$ cat src/rtl/ofdm_ctrl_pkg.sv
// ofdm_ctrl_pkg
// Shared definitions for the OFDM modulator controller and its datapath
// neighbours: FSM state encoding, subcarrier-index width helper and the
// default chain dimensions.
package ofdm_ctrl_pkg;

    localparam int unsigned DEF_N_SC    = 64;
    localparam int unsigned DEF_QAM_LAT = 1;
    localparam int unsigned DEF_SYM_W   = 8;

    typedef enum logic [2:0] {
        ST_IDLE = 3'd0,
        ST_S2P  = 3'd1,
        ST_QAM  = 3'd2,
        ST_REG  = 3'd3,
        ST_IFFT = 3'd4,
        ST_CPI  = 3'd5,
        ST_DONE = 3'd6
    } state_t;

    // Width of a subcarrier index for n subcarriers (n >= 2).
    function automatic int unsigned sc_w(input int unsigned n);
        return (n > 1) ? $clog2(n) : 1;
    endfunction

endpackage

$ cat src/rtl/ofdm_ctrl_watchdog.sv
// ofdm_ctrl_watchdog
// Counts consecutive cycles spent in a waiting state and flags a timeout on
// the WD_CYCLES-th such cycle.
// Ports:
//   clk, rst  clock, asynchronous active-low reset
//   restart   controller changes state this cycle; counter restarts at 0
//   en        controller is in a state that is being watched
//   timeout   current cycle is the WD_CYCLES-th consecutive watched cycle
module ofdm_ctrl_watchdog #(
    parameter int unsigned WD_CYCLES = 4096
) (
    input  logic clk,
    input  logic rst,
    input  logic restart,
    input  logic en,
    output logic timeout
);

    localparam int unsigned CW = $clog2(WD_CYCLES + 1);

    logic [CW-1:0] cnt;

    assign timeout = en && (cnt == CW'(WD_CYCLES - 1));

    always_ff @(posedge clk or negedge rst) begin
        if (!rst) begin
            cnt <= '0;
        end else if (restart) begin
            cnt <= '0;
        end else if (en && !timeout) begin
            cnt <= cnt + CW'(1);
        end
    end

endmodule

$ cat src/rtl/ofdm_frame_ctrl.sv
// ofdm_frame_ctrl
// Master sequencer for the OFDM modulator chain
// S2P -> QAM -> S2P_REG -> IFFT -> CPI. Runs num_sym symbols of N_SC
// subcarriers each, handshaking with every stage, with synchronous abort.
// Optional build macro OFDM_CTRL_WATCHDOG_EN: times out S2P/IFFT/CPI waits
// after WD_CYCLES cycles and raises sticky err; without it err is 0.
// Ports:
//   clk, rst        clock, asynchronous active-low reset
//   go, num_sym     frame request and its symbol count (accepted in IDLE)
//   abort           return to IDLE at the next edge
//   s2p_done, ifft_done, cpi_done   stage completion inputs
//   s2p_start       level, held until s2p_done
//   s2p_reg_start, ifft_start, cpi_start, cpi_data_valid   one-cycle strobes
//   busy            high in every non-IDLE state
//   sc_idx, sym_idx current subcarrier / symbol index
//   frame_done      one-cycle pulse at frame end
//   err             sticky watchdog error
module ofdm_frame_ctrl
    import ofdm_ctrl_pkg::*;
#(
    parameter int unsigned N_SC      = DEF_N_SC,
    parameter int unsigned QAM_LAT   = DEF_QAM_LAT,
    parameter int unsigned SYM_W     = DEF_SYM_W,
    parameter int unsigned WD_CYCLES = 4096
) (
    input  logic                     clk,
    input  logic                     rst,
    input  logic                     go,
    input  logic [SYM_W-1:0]         num_sym,
    input  logic                     abort,
    input  logic                     s2p_done,
    input  logic                     ifft_done,
    input  logic                     cpi_done,
    output logic                     s2p_start,
    output logic                     s2p_reg_start,
    output logic                     ifft_start,
    output logic                     cpi_start,
    output logic                     cpi_data_valid,
    output logic                     busy,
    output logic [sc_w(N_SC)-1:0]    sc_idx,
    output logic [SYM_W-1:0]         sym_idx,
    output logic                     frame_done,
    output logic                     err
);

    localparam int unsigned SC_W = sc_w(N_SC);
    localparam int unsigned QW   = (QAM_LAT > 1) ? $clog2(QAM_LAT) : 1;

    state_t            state_q, state_d;
    logic [QW-1:0]     qcnt_q, qcnt_d;
    logic [SYM_W-1:0]  nsym_q, nsym_d;
    logic [SYM_W-1:0]  sym_d;
    logic [SC_W-1:0]   sc_d;
    logic              s2p_start_d, reg_d, ifft_d, cpi_d, fd_d;

`ifdef OFDM_CTRL_WATCHDOG_EN
    logic wd_timeout;
    logic err_d;

    ofdm_ctrl_watchdog #(
        .WD_CYCLES(WD_CYCLES)
    ) u_wd (
        .clk     (clk),
        .rst     (rst),
        .restart (state_d != state_q),
        .en      (state_q == ST_S2P || state_q == ST_IFFT || state_q == ST_CPI),
        .timeout (wd_timeout)
    );
`else
    assign err = 1'b0;
`endif

    always_comb begin
        state_d     = state_q;
        qcnt_d      = qcnt_q;
        nsym_d      = nsym_q;
        sc_d        = sc_idx;
        sym_d       = sym_idx;
        s2p_start_d = s2p_start;
        reg_d       = 1'b0;
        ifft_d      = 1'b0;
        cpi_d       = 1'b0;
        fd_d        = 1'b0;
`ifdef OFDM_CTRL_WATCHDOG_EN
        err_d       = err;
`endif
        case (state_q)
            ST_IDLE: begin
                if (go && !abort && num_sym != '0) begin
                    state_d     = ST_S2P;
                    nsym_d      = num_sym;
                    sc_d        = '0;
                    sym_d       = '0;
                    s2p_start_d = 1'b1;
`ifdef OFDM_CTRL_WATCHDOG_EN
                    err_d       = 1'b0;
`endif
                end
            end
            ST_S2P: begin
                if (s2p_done) begin
                    state_d     = ST_QAM;
                    s2p_start_d = 1'b0;
                    qcnt_d      = QW'(QAM_LAT - 1);
                end
            end
            ST_QAM: begin
                if (qcnt_q != '0) begin
                    qcnt_d = qcnt_q - QW'(1);
                end else begin
                    state_d = ST_REG;
                    reg_d   = 1'b1;
                end
            end
            ST_REG: begin
                if (sc_idx == SC_W'(N_SC - 1)) begin
                    state_d = ST_IFFT;
                    ifft_d  = 1'b1;
                    sc_d    = '0;
                end else begin
                    state_d     = ST_S2P;
                    sc_d        = sc_idx + SC_W'(1);
                    s2p_start_d = 1'b1;
                end
            end
            ST_IFFT: begin
                if (ifft_done) begin
                    state_d = ST_CPI;
                    cpi_d   = 1'b1;
                end
            end
            ST_CPI: begin
                if (cpi_done) begin
                    if (sym_idx == nsym_q - SYM_W'(1)) begin
                        state_d = ST_DONE;
                        fd_d    = 1'b1;
                    end else begin
                        state_d     = ST_S2P;
                        sym_d       = sym_idx + SYM_W'(1);
                        s2p_start_d = 1'b1;
                    end
                end
            end
            ST_DONE: begin
                state_d = ST_IDLE;
            end
            default: begin
                state_d = ST_IDLE;
            end
        endcase

`ifdef OFDM_CTRL_WATCHDOG_EN
        if (wd_timeout) begin
            state_d     = ST_IDLE;
            err_d       = 1'b1;
            s2p_start_d = 1'b0;
            reg_d       = 1'b0;
            ifft_d      = 1'b0;
            cpi_d       = 1'b0;
            fd_d        = 1'b0;
            sc_d        = sc_idx;
            sym_d       = sym_idx;
        end
`endif

        // Abort overrides every transition above, including one triggered by
        // a done input in the same cycle; indices keep their current values.
        if (abort && state_q != ST_IDLE) begin
            state_d     = ST_IDLE;
            s2p_start_d = 1'b0;
            reg_d       = 1'b0;
            ifft_d      = 1'b0;
            cpi_d       = 1'b0;
            fd_d        = 1'b0;
            sc_d        = sc_idx;
            sym_d       = sym_idx;
        end
    end

    always_ff @(posedge clk or negedge rst) begin
        if (!rst) begin
            state_q        <= ST_IDLE;
            qcnt_q         <= '0;
            nsym_q         <= '0;
            sc_idx         <= '0;
            sym_idx        <= '0;
            s2p_start      <= 1'b0;
            s2p_reg_start  <= 1'b0;
            ifft_start     <= 1'b0;
            cpi_start      <= 1'b0;
            cpi_data_valid <= 1'b0;
            frame_done     <= 1'b0;
            busy           <= 1'b0;
`ifdef OFDM_CTRL_WATCHDOG_EN
            err            <= 1'b0;
`endif
        end else begin
            state_q        <= state_d;
            qcnt_q         <= qcnt_d;
            nsym_q         <= nsym_d;
            sc_idx         <= sc_d;
            sym_idx        <= sym_d;
            s2p_start      <= s2p_start_d;
            s2p_reg_start  <= reg_d;
            ifft_start     <= ifft_d;
            cpi_start      <= cpi_d;
            cpi_data_valid <= cpi_d;
            frame_done     <= fd_d;
            busy           <= (state_d != ST_IDLE);
`ifdef OFDM_CTRL_WATCHDOG_EN
            err            <= err_d;
`endif
        end
    end

endmodule

$ cat config.mk
export PLATFORM = ihp-sg13g2
export DESIGN_NAME = ofdm_frame_ctrl
export DESIGN_NICKNAME = d
export VERILOG_FILES = /design/src/rtl/ofdm_ctrl_pkg.sv /design/src/rtl/ofdm_ctrl_watchdog.sv /design/src/rtl/ofdm_frame_ctrl.sv
export SDC_FILE = /design/constraint.sdc
export NUM_CORES = 1
export LEC_CHECK = 0
export ABC_AREA = 0
export BUFFER_PORTS_ARGS = -buffer_cell sg13g2_buf_2
export CAP_MARGIN = 15
export CORE_UTILIZATION = 58
export CTS_BUF_LIST = sg13g2_buf_4 sg13g2_buf_8
export DETAILED_ROUTE_END_ITERATION = 8
export GPL_TIMING_DRIVEN = 0
export HOLD_SLACK_MARGIN = 0.03
export PLACE_DENSITY_LB_ADDON = 0.08
export SYNTH_ARGS = -nofsm -noshare
export SYNTH_HDL_FRONTEND = slang
export SYNTH_SLANG_ARGS = --single-unit
$ cat constraint.sdc
create_clock -name clk -period 1.8 [get_ports clk]
set_clock_uncertainty 0.15 [all_clocks]
set_input_delay 0.09 -clock clk [delete_from_list [all_inputs] [get_ports clk]]
set_output_delay 0.09 -clock clk [all_outputs]
set_load 0.01 [all_outputs]
==> results.tsv, run 1 <==
metric	value	unit
nNetsFinal	304	
hpwl	4740	um
worstPathRequired	1.75	ns
cts_buffers	9	
holdWs	0.0394	ns
post-place-ws	0.0302	ns
mostFrequentLayoutCells	buf_2 (35), dfrbpq_1 (31), nand2_1 (24)	
path_clk_slew	0.04	ns
max_freq	0.588	GHz
fin_crit_sh	94.5	%
worst_pin_slew	0.288	ns
setup_ws	0.0984	ns
worstSkewPairLatency	0.22	ns
synthCells	217	
layout_commonest_cell	buf_2	
p_leak	103	nW
gp_congestion	0.479	
synth-seq-cells	31	
clock-root-buffer	buf_4	
routed_wirelength	6760	um
postRouteAntennaNets	0	
period_needed	1.70	ns
dieArea	12400	sq um
cts_tree	done	
nWellTaps	0	
path_max_fanout	7	
fp.dieH	111	um
drcViolationCount	0	
grt_max_degree	9	
drtIter0Drc	142	
cp-end-kind	flip-flop	
yosys_warnings	1	
synth_area	3370	sq um
regToRegStartpoint	nsym_q[1]	
p_per_area	561	nW/um^2
fin_setup_tns	0	ns
ys.flop_type	dfrbpq_1	
status	finished, final reports clean	
crit_start	nsym_q[1]	
yosysSeqAreaShare	45.0	%
drive_above_1_share	20.5	%
grt_pass1_vias	1727	
htree_num_levels	3	
vias	1744	
maxSlewViolCount	0	
antenna_found_initial	0	
first_pass_iters	4	
ios	37	
arrival	1.65	ns
gr-usage-all-layers	7.95	%
drv_fanout	0	
gr-total-overflow	0	
cts_max_path_buffers	2	
syn_to_final_growth	23.0	%
via_per_inst	6.06	
cap_violations	0	
die_x	111	um
row_count	19	
avgSynthCellArea	15.5	sq um
wire_per_inst	23.5	um
ir_drop	9.64	mV
n_antenna_cell	0	
hold_viol	0	
synth_nets	232	
grt_first_pass_wirelength	10700	um
start_util	61.9	%
synth_cell_type_count	32	
io_buffers	35	
rsz0062_at_grt	yes	
numClockSinks	31	
core	5450	sq um
hp-class	input pin to async pin	
max_slew_margin	88.5	%
setup_viol	0	
critical_path_class	flip-flop to flip-flop	
start_kind	flip-flop	
## critical path: stages (launching register included)
cell,delay (ns)
dfrbpq_1,0.24
nor4_2,0.25
xnor2_1,0.14
a221oi_1,0.12
nor3_2,0.25
a21oi_2,0.19
buf_1,0.11
xnor2_1,0.09
nor2_1,0.05
## routing by layer
| metal | routed length (um) | track usage, % | vias to the layer above | share of wire, % |
|---|---|---|---|---|
| Metal1 | - | - | 917 | - |
| Metal2 | 3570 | 21.4 | 772 | 53 |
| Metal3 | 2820 | 11.4 | 55 | 42 |
| Metal5 | 0 | 0 | - | 0 |
| Metal4 | 375 | 0.350 | 0 | 5.5 |
## logic make-up (layout without fill, tap and decap cells)
| logic type | count (synthesis) | in the layout | synth area share, % |
|---|---|---|---|
| buffers and inverters | 16 | 87 | 3.98 |
| XOR/XNOR | 9 | 9 | 3.88 |
| other | 1 | 1 | 0.215 |
| flip-flops | 31 | 31 | 45.0 |
| AO/OA/AOI/OAI | 43 | 43 | 13.1 |
| multiplexers | 10 | 10 | 5.49 |
| AND/OR/NAND/NOR | 107 | 107 | 28.3 |
## cell usage after synthesis (7+ instances only)
cell / n / area share [%]
mux2_1: 8 / 4.3
nand3_1: 9 / 2.4
nor3_1: 7 / 1.9
inv_1: 7 / 1.1
o21ai_1: 15 / 4.0
and2_1: 11 / 3.0
dfrbpq_1: 31 / 45
nand2_1: 25 / 5.4
nor2_1: 21 / 4.5
a21oi_1: 15 / 4.0
nor2b_1: 10 / 2.7
## state kept, by name, indices dropped and copies added, names as in the netlist, 3 cells and up
| name | count |
|---|---|
| nsym_q | 8 |
| sym_idx | 8 |
| sc_idx | 6 |
| state_q | 3 |
## report_power, final
group          total (mW)  internal, mW  switching [mW]
Combinational       0.704         0.346           0.357
Sequential           1.28          1.17           0.108
Clock               0.340         0.184           0.156
Total                2.33          1.71           0.621
## metrics by stage
step                      cells  cell area [sq um]  total power, mW  util (%)
after floorplan             217               3370             1.75         -
after global placement      252               3690             1.92      67.7
after detailed placement    263               3770             1.96      69.2
after CTS                   285               4100             2.31      75.3
after global routing        288               4150             2.46      76.1
final                       288               4150             2.33      76.1
## path summary, 6_finish.rpt
check	cells past startpoint	slack [ns]	endpoint
worst max-delay path	8	0.1	sym_idx[0]
worst min-delay path	2	0.04	sym_idx[0]
worst max register to register	8	0.1	sym_idx[0]
worst min register to register	1	0.18	sc_idx[5]
max in group asynchronous	4	0.91	sc_idx[1]
min in group clk	1	0.18	sc_idx[5]
## cell type report
| cell class | instances | area [sq um] |
|---|---|---|
| fill | 266 | 1300 |
| tie | 1 | 7.26 |
| inverter | 7 | 38.1 |
| timing repair buffer | 61 | 622 |
| buffer | 9 | 96.2 |
| clock inverter | 1 | 5.44 |
| sequential | 31 | 1520 |
| clock buffer | 9 | 131 |
| multi-input combinational | 169 | 1730 |
## repair_timing
item                                    CTS  global route
endpoints found under the setup margin    0            21
setup buffers                             0             3
hold endpoints to repair                 13             0
resized for setup                         0             6
hold buffers                             12             0
(Power assumes the default switching activity.)
==> run 2, diff against run 1 <==
==> constraint.sdc (replaced) <==
create_clock -name clk -period 1.8 [get_ports clk]
set_clock_uncertainty 0.15 [all_clocks]
set_input_delay 0.18 -clock clk [delete_from_list [all_inputs] [get_ports clk]]
set_output_delay 0.18 -clock clk [all_outputs]
set_load 0.01 [all_outputs]
==> results.tsv, run 2 (synthesis gave the netlist of run 1 again) <==
metric	value	unit	change
numClockSinks	31		unchanged
setup_viol	0		unchanged
whs_path_depth	2		
wl_metal4	430	um	+15%
cts_tree	done		
row_count	19		unchanged
hp-class	input pin to flip-flop		
antenna_found_initial	0		unchanged
gr-usage-all-layers	7.76	%	-0.19 points
via_per_inst	5.97		-1.4%
dp_cells	263		unchanged
postRouteAntennaNets	0		unchanged
slowest_stage	dlygate4sd3_1		
die_x	111	um	unchanged
arrival	1.65	ns	about the same
critical_path_class	input pin to flip-flop		
drcViolationCount	0		unchanged
routed_wirelength	6640	um	-1.8%
metal2_length	3480	um	-2.4%
grt_first_pass_wirelength	10400	um	-2.8%
n_antenna_cell	0		unchanged
ir_drop	8.95	mV	-7.2%
period_needed	1.70	ns	-0.00551 ns
worst_pin_slew	0.284	ns	-0.00395 ns
regToRegStartpoint	nsym_q[1]		
first_pass_iters	4		unchanged
io_buffers	35		unchanged
hold_viol	0		unchanged
start_util	61.9	%	unchanged
max_freq	0.590	GHz	+0.32%
ios	37		unchanged
nWellTaps	0		unchanged
cts_max_path_buffers	2		unchanged
drive_above_1_share	20.6	%	+0.071 points
seq_area	1520	sq um	unchanged
dieArea	12400	sq um	unchanged
critPathMaxStageDelay	0.35	ns	+0.10 ns
drv_fanout	0		unchanged
rr_worst_depth	8		unchanged
start_kind	input pin		
clock-root-buffer	buf_4		
worst_path_dominant_cell_family	buffers and inverters		
holdPathEnd	nsym_q[7]		
cts_buffers	9		unchanged
maxSlewViolCount	0		unchanged
cap_violations	0		unchanged
fillers	272		+2.3%
syn_to_final_growth	22.0	%	
setup_ws	0.104	ns	+0.00551 ns
fin_cells	287		-0.35%
rr_endpoint	sym_idx[0]		
path_max_fanout	4		-3
crit_chain	dlygate4sd3_1, buf_2, or4_1, o21ai_1, buf_1, o21ai_1, nand4_1, a21oi_2, nand3_1, mux2_1		
path_buf_inv	3		+2
p_per_area	565	nW/um^2	+0.74%
worstPathRequired	1.75	ns	about the same
layout_commonest_cell	buf_2		
route.metal3.wl	2730	um	-3.3%
status	finished, final reports clean		
reg.largest.list	nsym_q (8), sym_idx (8), sc_idx (6)		
core	5450	sq um	unchanged
worstSkewPairLatency	0.22	ns	about the same
hpwl	4740	um	unchanged
hold_start	num_sym[7]		
p_leak	104	nW	+0.20%
nNetsFinal	303		-0.33%
gr-total-overflow	0		unchanged
mostFrequentLayoutCells	buf_2 (35), dfrbpq_1 (31), nand2_1 (24)		
htree_num_levels	3		unchanged
crit_path_frequent_cell	o21ai_1		
cp-end-kind	flip-flop		
wire_per_inst	23.1	um	-1.4%
grt_max_degree	9		unchanged
regToRegSetupSlack	0.11	ns	about the same
drtIter0Drc	143		+0.70%
gp_congestion	0.479		unchanged
fin_crit_sh	94.2	%	-0.31 points
grt_pass1_vias	1683		-2.5%
vias	1714		-1.7%
worst-path-stages	10		+2
path_clk_slew	0.04	ns	about the same
max_slew_margin	88.7	%	+0.16 points
fp.dieH	111	um	unchanged
post-place-ws	0.0302	ns	unchanged
multi_input_area	1730	sq um	unchanged
rsz0062_at_grt	yes		
==> run 2: changes by cell type in the layout (fill, tap and decap cells not counted) <==
cell / change
dlygate4sd3_1: -3
buf_1: +2
==> run 2: worst max path at each step <==
stage                     startpoint  slack, ns         end
after floorplan            nsym_q[1]       0.31  sym_idx[7]
after global placement     nsym_q[1]       0.07  state_q[0]
after detailed placement   nsym_q[1]       0.03  state_q[0]
after CTS                  nsym_q[1]       0.02  state_q[0]
after global routing       nsym_q[1]      -0.03  sym_idx[4]
final                     num_sym[5]       0.10  sym_idx[7]
==> run 2: metal layers <==
metal   vias up  GRT usage, %  part of all wire [%]
Metal4        0         0.350                   6.5
Metal1      914             -                     -
Metal2      743          21.0                    52
Metal5        -             0                     0
Metal3       57          11.0                    41
==> run 2: metrics by stage <==
step / hold WS (ns) / utilization [%] / setup TNS [ns] / power (mW) / cell area [sq um]
after global placement: 0.156 / 67.7 / 0 / 1.92 / 3690
after CTS: 0.0406 / 74.4 / 0 / 2.31 / 4050
final: 0.0375 / 75.5 / 0 / 2.32 / 4110
after global routing: 0.0367 / 75.5 / -0.0538 / 2.46 / 4110
after detailed placement: 0.167 / 69.2 / 0 / 1.96 / 3770
after floorplan: 0.120 / - / 0 / 1.75 / 3370
==> run 2: timing repair <==
item	in CTS	in global routing
hold buffers	9	0
endpoints found under the setup margin	0	21
resized for setup	0	6
setup buffers	0	5
hold endpoints to repair	9	0
==> run 2: cell type report <==
| class | instances | share of cell area, % |
|---|---|---|
| plain buffers | 9 | 2.34 |
| clock buffers | 9 | 3.18 |
| clock inverters | 1 | 0.132 |
| inverters | 7 | 0.927 |
| multi-input cells | 169 | 42.0 |
| flip-flops and latches | 31 | 36.9 |
| tie cells | 1 | 0.177 |
| repair buffers | 60 | 14.3 |
==> run 2: power by group <==
part	switching (mW)	internal (mW)
sequential	0.108	1.17
combinational	0.359	0.344
clock	0.155	0.184
==> run 3, diff against run 2 <==
--- a/config.mk
+++ b/config.mk
@@ -9,7 +9,7 @@
 export BUFFER_PORTS_ARGS = -buffer_cell sg13g2_buf_2
 export CAP_MARGIN = 15
 export CORE_UTILIZATION = 58
-export CTS_BUF_LIST = sg13g2_buf_4 sg13g2_buf_8
+export CTS_BUF_LIST = sg13g2_buf_8
 export DETAILED_ROUTE_END_ITERATION = 8
 export GPL_TIMING_DRIVEN = 0
 export HOLD_SLACK_MARGIN = 0.03
==> results.tsv, run 3 (synthesis gave the netlist of run 1 again) <==
metric	value	unit	change
status	finished, final reports clean		
drcViolationCount	0		unchanged
drtIter0Drc	119		-17%
row_count	19		unchanged
p_leak	108	nW	+4.4%
postLayoutCoreUtil	74.4	%	-1.1 points
worstPathRequired	1.70	ns	-0.05 ns
start_util	61.9	%	unchanged
vias	1639		-4.4%
gr-total-overflow	0		unchanged
dieArea	12400	sq um	unchanged
ios	37		unchanged
crit_path_frequent_cell	xnor2_1		
p_total	2.52	mW	+8.6%
seq_area	1520	sq um	unchanged
critical_path_class	flip-flop to flip-flop		
multi_input_area	1720	sq um	-0.21%
mostFrequentLayoutCells	buf_2 (35), dfrbpq_1 (31), nand2_1 (24)		
period_needed	1.71	ns	+0.0147 ns
start_kind	flip-flop		
hpwl	4740	um	unchanged
reg.largest.list	nsym_q (8), sym_idx (8), sc_idx (6)		
wire_per_inst	22.7	um	-2.0%
maxSlewViolCount	0		unchanged
holdWs	0.0530	ns	+0.0156 ns
max_freq	0.585	GHz	-0.86%
core	5450	sq um	unchanged
cts_max_path_buffers	2		unchanged
drv_fanout	0		unchanged
drive_above_1_share	20.5	%	-0.054 points
fin_crit_sh	95.0	%	+0.82 points
path_max_fanout	7		+3
n_antenna_cell	0		unchanged
slowest_stage	nor4_2		
fp.dieH	111	um	unchanged
crit_chain	nor4_2, xnor2_1, a221oi_1, nor3_2, a21oi_2, buf_1, xnor2_1, nor2_1		
numClockSinks	31		unchanged
grt_pass1_vias	1631		-3.1%
ir_drop	5.05	mV	-44%
cap_violations	0		unchanged
antenna_found_initial	0		unchanged
grt_max_degree	9		unchanged
via_per_inst	5.90		-1.3%
p_per_area	623	nW/um^2	+10%
gr-usage-all-layers	7.38	%	-0.38 points
arrival	1.61	ns	-0.04 ns
fin_cells	278		-3.1%
hp-class	input pin to flip-flop		
worst_path_dominant_cell_family	simple AND/OR/NAND/NOR gates		
gp_congestion	0.479		unchanged
path_clk_slew	0.02	ns	-0.02 ns
max_slew_margin	88.7	%	about the same
first_pass_iters	4		unchanged
worst_pin_slew	0.283	ns	-0.00118 ns
htree_num_levels	3		unchanged
grt_first_pass_wirelength	10100	um	-3.5%
nWellTaps	0		unchanged
postRouteAntennaNets	0		unchanged
layout_commonest_cell	buf_2		
nNetsFinal	294		-3.0%
regToRegSetupSlack	0.09	ns	-0.02 ns
cts_tree	done		
dp_cells	263		unchanged
hold_viol	0		unchanged
fillers	269		-1.1%
path_buf_inv	1		-2
cts_buffers	9		unchanged
die_x	111	um	unchanged
clock-root-buffer	buf_8		
worstSkewPairLatency	0.17	ns	-0.05 ns
cp-end-kind	flip-flop		
critPathMaxStageDelay	0.26	ns	-0.09 ns
routed_wirelength	6310	um	-5.0%
syn_to_final_growth	20.2	%	
io_buffers	35		unchanged
setup_viol	0		unchanged
==> run 3: cell count changes in the layout (fill, tap and decap cells not counted), sizes merged <==
cell,delta
buf,-2
dlygate4sd3,-7
==> run 3: area by class of cell <==
type | instances | area share [%]
multi-input combinational | 169 | 42.5
buffer | 9 | 2.37
sequential | 31 | 37.5
timing repair buffer | 51 | 11.1
inverter | 7 | 0.940
clock inverter | 1 | 0.134
tie | 1 | 0.179
clock buffer | 9 | 5.24
==> run 3: power by group <==
group	switching (mW)	internal [mW]
clock	0.183	0.367
sequential	0.110	1.18
combinational	0.355	0.332
total	0.647	1.88
==> run 3: final timing paths <==
path	startpoint	endpoint	cells after the start
setup / recovery	nsym_q[0]	sym_idx[0]	8
setup reg to reg	nsym_q[0]	sym_idx[0]	8
hold / removal	num_sym[6]	nsym_q[6]	3
min in group asynchronous	rst	sym_idx[0]	2
hold reg to reg	sc_idx[5]	sc_idx[5]	1
max in group asynchronous	rst	sc_idx[0]	4
==> run 3: what timing repair did <==
item | 4_1_cts | 5_1_grt
hold endpoints to repair | 2 | 0
setup endpoints to repair | 0 | 16
setup buffers | 0 | 3
resized for setup | 0 | 3
hold buffers | 2 | 0
==> run 3: metrics by stage <==
step           setup WS (ns)  setup TNS (ns)  instance area (sq um)
3_3_place_gp          0.0666               0                   3690
4_1_cts               0.0236               0                   4020
6_report              0.0892               0                   4050
3_5_place_dp          0.0302               0                   3770
2_1_floorplan          0.308               0                   3370
5_1_grt              -0.0137         -0.0252                   4050
==> run 3: metal layers <==
metal	wire (um)	up-vias	GRT usage, %	part of all wire [%]
Metal1	-	894	-	-
Metal2	3500	719	19.8	55
Metal3	2710	26	10.9	43
Metal4	99	0	0	1.6
Metal5	0	-	0	0
==> run 3: tightest hold or removal path: stages <==
cell and delay, ns:
buf_2 0.06, nand2_1 0.04, o21ai_1 0.05
